$ cat config.mk
export PLATFORM = asap7
export DESIGN_NAME = pcie_consumer_counter
export DESIGN_NICKNAME = d
export VERILOG_FILES = /design/src/rtl/pcie_consumer_counter.sv
export SDC_FILE = /design/constraint.sdc
export NUM_CORES = 1
export LEC_CHECK = 0
export BUFFER_PORTS_ARGS = -buffer_cell BUFx2_ASAP7_75t_R
export CORE_ASPECT_RATIO = 0.6
export CORE_MARGIN = 0.75
export CORE_UTILIZATION = 50
export CORNER = WC
export CTS_CLUSTER_DIAMETER = 50
export DETAILED_ROUTE_END_ITERATION = 6
export GPL_TIMING_DRIVEN = 0
export PLACE_DENSITY = 0.86
export SYNTH_ARGS = -nofsm -noshare
export SYNTH_HDL_FRONTEND = slang
export SYNTH_SLANG_ARGS = --single-unit
$ cat constraint.sdc
# times in ps, capacitances in fF
create_clock -name clk -period 300 [get_ports clk]
set_input_delay 45 -clock clk [delete_from_list [all_inputs] [get_ports clk]]
set_output_delay 45 -clock clk [all_outputs]
set_load 10 [all_outputs]
$ cat src/rtl/pcie_consumer_counter.sv
`default_nettype none
// ============================================================================
// Module   : pcie_consumer_counter
// Purpose  : Drains the D0/D1 output FIFOs and keeps four per-destination,
//            per-VC word counters, cnt[{dest,vc}], where vc is the MSB of
//            each popped word. Counters can be read back one at a time
//            while the block is idle.
// Ports    : clk          - single clock, rising edge
//            reset        - asynchronous active-low reset
//            data_out0/1  - word from D0/D1 FIFO, valid the cycle after pop
//            D0/D1_can_pop- FIFO holds at least one word
//            pop_D0/D1    - read strobes to the FIFOs
//            req, idx     - counter read request and select {dest, vc}
//            count        - selected counter value (0 when not valid)
//            valid_count  - one-cycle qualifier for count
//            idle         - FSM is in IDLE
// Revision : 1.0 - initial release
// ============================================================================
module pcie_consumer_counter #(
   parameter int BITNUMBER = 6,
   parameter int CNT_W     = 5
) (
   input  logic                 clk,
   input  logic                 reset,
   input  logic [BITNUMBER-1:0] data_out0,
   input  logic [BITNUMBER-1:0] data_out1,
   input  logic                 D0_can_pop,
   input  logic                 D1_can_pop,
   output logic                 pop_D0,
   output logic                 pop_D1,
   input  logic                 req,
   input  logic [1:0]           idx,
   output logic [CNT_W-1:0]     count,
   output logic                 valid_count,
   output logic                 idle
);

   localparam int               c_DATA_MSB = BITNUMBER - 1;
   localparam logic [CNT_W-1:0] c_CNT_ONE  = CNT_W'(1);

   typedef enum logic [1:0] {
      ST_RESET  = 2'd0,
      ST_IDLE   = 2'd1,
      ST_ACTIVE = 2'd2
   } state_t;

   state_t                    r_state;
   state_t                    w_state_nxt;
   logic                      w_pop0;
   logic                      w_pop1;
   logic                      r_pend0;
   logic                      r_pend1;
   logic [1:0]                w_sel0;
   logic [1:0]                w_sel1;
   logic [3:0][CNT_W-1:0]     w_cnt;
   logic                      r_valid;
   logic [1:0]                r_rd_idx;
   logic                      w_unused_bits;

   // Only the VC bit of each word matters to this block.
   assign w_unused_bits = ^{data_out0[c_DATA_MSB-1:0], data_out1[c_DATA_MSB-1:0]};

   // ------------------------------------------------------------------------
   // Control FSM
   // ------------------------------------------------------------------------
   always_ff @(posedge clk or negedge reset) begin
      if (!reset) begin
         r_state <= ST_RESET;
      end else begin
         r_state <= w_state_nxt;
      end
   end

   always_comb begin
      w_state_nxt = r_state;
      w_pop0      = 1'b0;
      w_pop1      = 1'b0;
      case (r_state)
         ST_RESET: begin
            w_state_nxt = ST_IDLE;
         end
         ST_IDLE: begin
            if (D0_can_pop || D1_can_pop) begin
               w_state_nxt = ST_ACTIVE;
            end
         end
         ST_ACTIVE: begin
            w_pop0 = D0_can_pop;
            w_pop1 = D1_can_pop;
            // Stay until the last popped word has been seen on data_outN.
            if (!D0_can_pop && !D1_can_pop && !r_pend0 && !r_pend1) begin
               w_state_nxt = ST_IDLE;
            end
         end
         default: begin
            w_state_nxt = ST_RESET;
         end
      endcase
   end

   assign pop_D0 = w_pop0;
   assign pop_D1 = w_pop1;
   assign idle   = (r_state == ST_IDLE);

   // ------------------------------------------------------------------------
   // Pending flags: a pop this cycle means a word on data_outN next cycle.
   // ------------------------------------------------------------------------
   always_ff @(posedge clk or negedge reset) begin
      if (!reset) begin
         r_pend0 <= 1'b0;
         r_pend1 <= 1'b0;
      end else begin
         r_pend0 <= w_pop0;
         r_pend1 <= w_pop1;
      end
   end

   // ------------------------------------------------------------------------
   // Word counters. D0 words only reach counters 0/1 and D1 words only
   // counters 2/3, so two simultaneous pends never collide.
   // ------------------------------------------------------------------------
   assign w_sel0 = {1'b0, data_out0[c_DATA_MSB]};
   assign w_sel1 = {1'b1, data_out1[c_DATA_MSB]};

   for (genvar gi = 0; gi < 4; gi++) begin : g_cnt
      localparam logic [1:0] c_ID = 2'(gi);
      logic             w_hit;
      logic [CNT_W-1:0] r_cnt;

      assign w_hit = (r_pend0 && (w_sel0 == c_ID)) || (r_pend1 && (w_sel1 == c_ID));

      // Free-running modulo-2^CNT_W count; wrap is intentional.
      always_ff @(posedge clk or negedge reset) begin
         if (!reset) begin
            r_cnt <= '0;
         end else if (w_hit) begin
            r_cnt <= r_cnt + c_CNT_ONE;
         end
      end

      assign w_cnt[gi] = r_cnt;
   end

   // ------------------------------------------------------------------------
   // Read-back. The select is latched on a req seen in IDLE and the counter
   // is shown the following cycle. A counter cannot move during that cycle
   // (the first pend only appears a cycle later), so a read that coincides
   // with IDLE->ACTIVE still returns the pre-increment value.
   // ------------------------------------------------------------------------
   always_ff @(posedge clk or negedge reset) begin
      if (!reset) begin
         r_valid  <= 1'b0;
         r_rd_idx <= 2'd0;
      end else begin
         r_valid <= (r_state == ST_IDLE) && req;
         if ((r_state == ST_IDLE) && req) begin
            r_rd_idx <= idx;
         end
      end
   end

   assign valid_count = r_valid;
   assign count       = r_valid ? w_cnt[r_rd_idx] : '0;

endmodule
`default_nettype wire

Word level (Yosys, flattened, before mapping)
Index checks and enable logic that the tools add are counted.
{"block": "op_classes", "eq_ne": 4, "n_div": 0, "mux": 8, "order_cmp": 1, "addsub": 4, "bitwise_logic": 1, "mul": 0, "n_reduce_logical": 19, "shift": 0}
{"cell": "$add 5x1->5 const B", "n": 4}
{"cell": "$bmux 5 s2", "n": 1}
{"cell": "$mux 5", "n": 2}
{"cell": "$logic_and 1x1->1", "n": 9}
{"cell": "$logic_not 2->1", "n": 3}
{"cell": "$pmux 2 s3", "n": 1}
{"cell": "$logic_not 1->1", "n": 4}
{"cell": "$mux 2", "n": 2}
{"cell": "$lt 2x3->1 const B", "n": 1}
{"cell": "$eq 2x1->1 const B", "n": 1}
{"cell": "$eq 2x2->1 const B", "n": 1}
{"cell": "$logic_or 1x1->1", "n": 2}
{"cell": "$mux 1", "n": 2}
{"cell": "$ne 2x1->1 const B", "n": 1}
{"cell": "$ne 2x2->1 const B", "n": 1}
{"cell": "$reduce_and 2->1", "n": 1}
{"cell": "$not 1->1", "n": 1}
{"block": "totals", "latch_bits": 0, "output_inout_bits": 9, "rom_bits": 0, "mem_bits_rw": 0, "ff_bits": 27, "n_memories": 0, "elab_cells": 46, "in_bits": 19}

Depth between registers and ports, before layout
{"block": "logic_depth", "word_depth": 6, "depth_mapped": 4, "depth_no_buf": 3}

Worst setup path after synthesis
Ideal clock, no wire load.
{"block": "synth_path", "path_type": "register to output", "from": "register r_rd_idx[1]", "to": "output count[0]", "setup_slack_ps": -21.8, "required_ps": 255.0, "path_stages_with_launch": 5, "n_path_buf": 1, "arrival_time_ps": 276.8, "cell_sequence": "DFFASRHQNx1 -> BUFx3 -> NAND2x1 -> OA211x2 -> OA21x2"}
{"block": "synth_between", "elab_chain_len": 3}
{"element": "start: declaration", "line_no": "57", "rtl": "logic [1:0] r_rd_idx;"}
{"element": "start signal: assignment", "line_no": "157", "rtl": "r_rd_idx <= idx;"}
{"element": "$bmux 5 s2", "line_no": "163", "rtl": "assign count = r_valid ? w_cnt[r_rd_idx] : '0;"}
{"element": "$mux 5 (implied by the code)", "line_no": "163"}
{"element": "$mux 5", "line_no": "163"}
{"element": "end: declaration", "line_no": "33", "rtl": "output logic [CNT_W-1:0] count,"}
Every way passes these cells. The select of a mux whose other input is x is not followed.

Worst setup path after layout
Ends and elaborated chain as after synthesis.

==> impl_metrics.yaml <==
status:
  status: "complete, but fails checks"
  violations: "setup timing"
global_routing:
  grt_start_max_net_pins: 28
  grt_overflow_total: 0
  track_usage: 0.0762
  grtUsagem2: 0.172
  m3_usage: 0.158
  grt.busiest_layer: "M2"
  grt_pass1_wl_um: 621
  use_m4: 0.0321
  grt_pass1_vias: 1410
cts:
  clock_path_buffers: 2
  clkTransAtPathRegs_ps: 73
  cts_tree: "built"
  cts_made_buffers: 3
  insertion_delay_ps: 78
  cts_sinks: 27
  h-tree-depth: 1
  cts-root-buf: "BUFx2"
sta:
  holdWs_ps: 5.59
  setup_violations: 19
  period_needed_ps: 428
  worst_pin_slew_ps: 177
  period_share: 1.43
  slew_headroom: 0.448
  totalNegativeSetupSlack_ps: -893
  fin_ws_ps: -128
  finClkSkew_ps: 7.89
  slew_violations: 0
  rsz0062_at_grt: "yes"
  final_hold_viol_count: 0
  fmax_ghz: 2.34
drt:
  drc: 0
  drt-pass1-iter-count: 3
  viasPerCell: 6.13
  routedWlPerCell_um: 1.59
  vias: 1453
  drt_iter0_markers: 18
  ant_nets: 0
  wl_um: 376
synth:
  netlist_area_sq_um: 20.6
  synth_xor_area_frac: 0.126
  yosys.area_share.simple: 0.192
  ys_ff_latch: 27
  netlist.area_leader.share: 0.498
  ys_seq_area_frac: 0.498
  synth_comb_area_leader: "simple AND/OR/NAND/NOR gates"
  synthAdderAreaFrac: 0
  yosys.cell_types.count: 24
  synth.yosys.warnings: 1
  synth_top_cells_by_area: "DFFASRHQNx1 50%, OA211x2 5.7%, XNOR2x2 5.5%"
  syn_inst: 133
  synth_area_per_cell_sq_um: 0.155
  synth_area_leader_cell: "DFFASRHQNx1"
  synth_compound_area_frac: 0.125
power_and_ir_drop:
  powerDensity_nw_per_um2: 17700
  vdd_drop_max_mv: 5.18
  total_leakage_power_nw: 290
setup_path:
  reg2reg_depth: 3
  cp_data_arrival_time_ps: 383
  cp_cell_sequence: "BUFx6f > NAND2x1 > OA211x2 > OA21x2 > BUFx6f"
  critical_path_required_ps: 255
  path_delay_family: "flip-flops"
  worstReg2RegStart: "g_cnt[1].r_cnt[2]"
  path_class: "reg -> out"
  cp_common_cell: "BUFx6f"
  startpoint: "r_rd_idx[1]"
  cp_num_buf_inv: 2
  cp.depth: 5
  slowest_stage: "DFFASRHQNx1"
  reg2reg_to: "g_cnt[1].r_cnt[4]"
  r2r_setup_slack_ps: -29
  slowest_delay_ps: 114
  start_kind: "register"
  crit_fanout: 10
  critPathCaptureType: "primary output"
  critPathCapture: "count[0]"
placement:
  dp_slack_ps: -50.1
  dp_hpwl_um: 265
  gp_congestion: 0.557
  io_buffer_count: 17
  post-place-cells: 212
layout:
  syn_to_final_growth_pct: 32.6
  post-route-util: 0.679
  layoutNonFillerInstCount: 237
  antenna_cells: 0
  nets: 221
  drive_above_1_share: 0.458
hold_path:
  hold_class: "in -> reg"
job:
  drv_cap: 0
floorplanning:
  coreArea_sq_um: 40.2
  initial_core_util: 0.512
  die_h_um: 6.47
  num_rows: 18
  die_area_sq_um: 63.3
  die_w_um: 9.78
  ios: 28
==> logic make-up (layout without fill, tap and decap cells) <==
| family | Yosys count | in the layout |
|---|---|---|
| AND/OR/NAND/NOR | 42 | 42 |
| flip-flops | 27 | 27 |
| AO/OA/AOI/OAI | 24 | 24 |
| buffers and inverters | 23 | 65 |
| XOR/XNOR | 16 | 16 |
| other | 1 | 27 |
==> worst min-delay path by stage <==
| stage | start | endpoint | cells past startpoint |
|---|---|---|---|
| 2_1_floorplan | reset | g_cnt[0].r_cnt[0] | 0 |
| 3_3_place_gp | D1_can_pop | r_pend1 | 2 |
| 3_5_place_dp | D1_can_pop | r_pend1 | 2 |
| 4_1_cts | idx[1] | r_rd_idx[1] | 3 |
| 5_1_grt | idx[1] | r_rd_idx[1] | 3 |
| 6_report | idx[1] | r_rd_idx[1] | 3 |
==> area by class of cell <==
class                      instances  area [sq um]
clock inverter                     1        0.0875
tie                               27          1.18
tap                               36          1.05
multi-input combinational         82          9.30
buffer                             3         0.379
timing repair buffer              38          3.91
sequential                        27          10.2
fill                             207          12.9
clock buffer                       3         0.219
inverter                          20         0.919
==> routing by layer <==
layer  part of all wire  routed length (um)
M6                    0                   0
M5               0.0080                   3
M7                    0                   0
M3                 0.51                 191
M2                 0.38                 144
M4                0.096                  36
==> layout by cell type, fill, tap and decap left out, types with 6 or more instances in the layout <==
master,instances
BUFx2,23
BUFx3,8
BUFx6f,11
DFFASRHQNx1,27
INVx1,17
NAND2x1,11
OA211x2,10
OA21x2,6
OR3x1,6
TIEHIx1,27
XNOR2x2,7
XOR2x2,7
==> cells in the mapped netlist <==
cell         count
BUFx6f           1
AND5x1           1
AND4x1           3
NAND2x1         11
NOR2x1           3
AND2x2           5
DFFASRHQNx1     27
OR2x2            4
OR3x1            6
AND3x1           3
OA211x2         10
XNOR2x2          7
OR4x2            1
OR5x2            2
TIEHIx1          1
INVx1           20
AO21x1           5
BUFx3            1
BUFx2            1
OAI21x1          3
OR5x1            3
XOR2x2           7
XNOR2x1          2
OA21x2           6
==> worst register-to-register path: cells and delay by family (launching register included) <==
| family | cells | stage delay, ps |
|---|---|---|
| DFF | 1 | 129 |
| and+or+nand+nor | 2 | 131 |
| xor gates and xnor gates | 1 | 52 |
==> timing repair <==
action,4_1_cts,5_1_grt
setup buffers,16,2
endpoints found under the hold margin,29,0
hold buffers,3,0
pin swaps,10,8
endpoints found under the setup margin,18,22
gates resized for setup,34,10
==> power by group <==
part / switching (W) / internal [W] / leakage, nW
registers: 0.0000395 / 0.000143 / 66.1
logic: 0.000119 / 0.000146 / 219
clock network: 0.0000260 / 0.00000968 / 4.24
==> flip-flops by register name, indices dropped and copies added, names as in the netlist <==
register and flops:
g_cnt.r_cnt 20, r_pend0 1, r_pend1 1, r_rd_idx 2, r_state 2, valid_count 1
==> through the flow <==
step | cell area [sq um] | power, W
2_1_floorplan | 21.8 | 0.000363
3_3_place_gp | 24.1 | 0.000389
3_5_place_dp | 24.1 | 0.000395
4_1_cts | 26.7 | 0.000471
5_1_grt | 27.3 | 0.000500
6_report | 27.3 | 0.000483
Power figures use the tool's default switching activity.
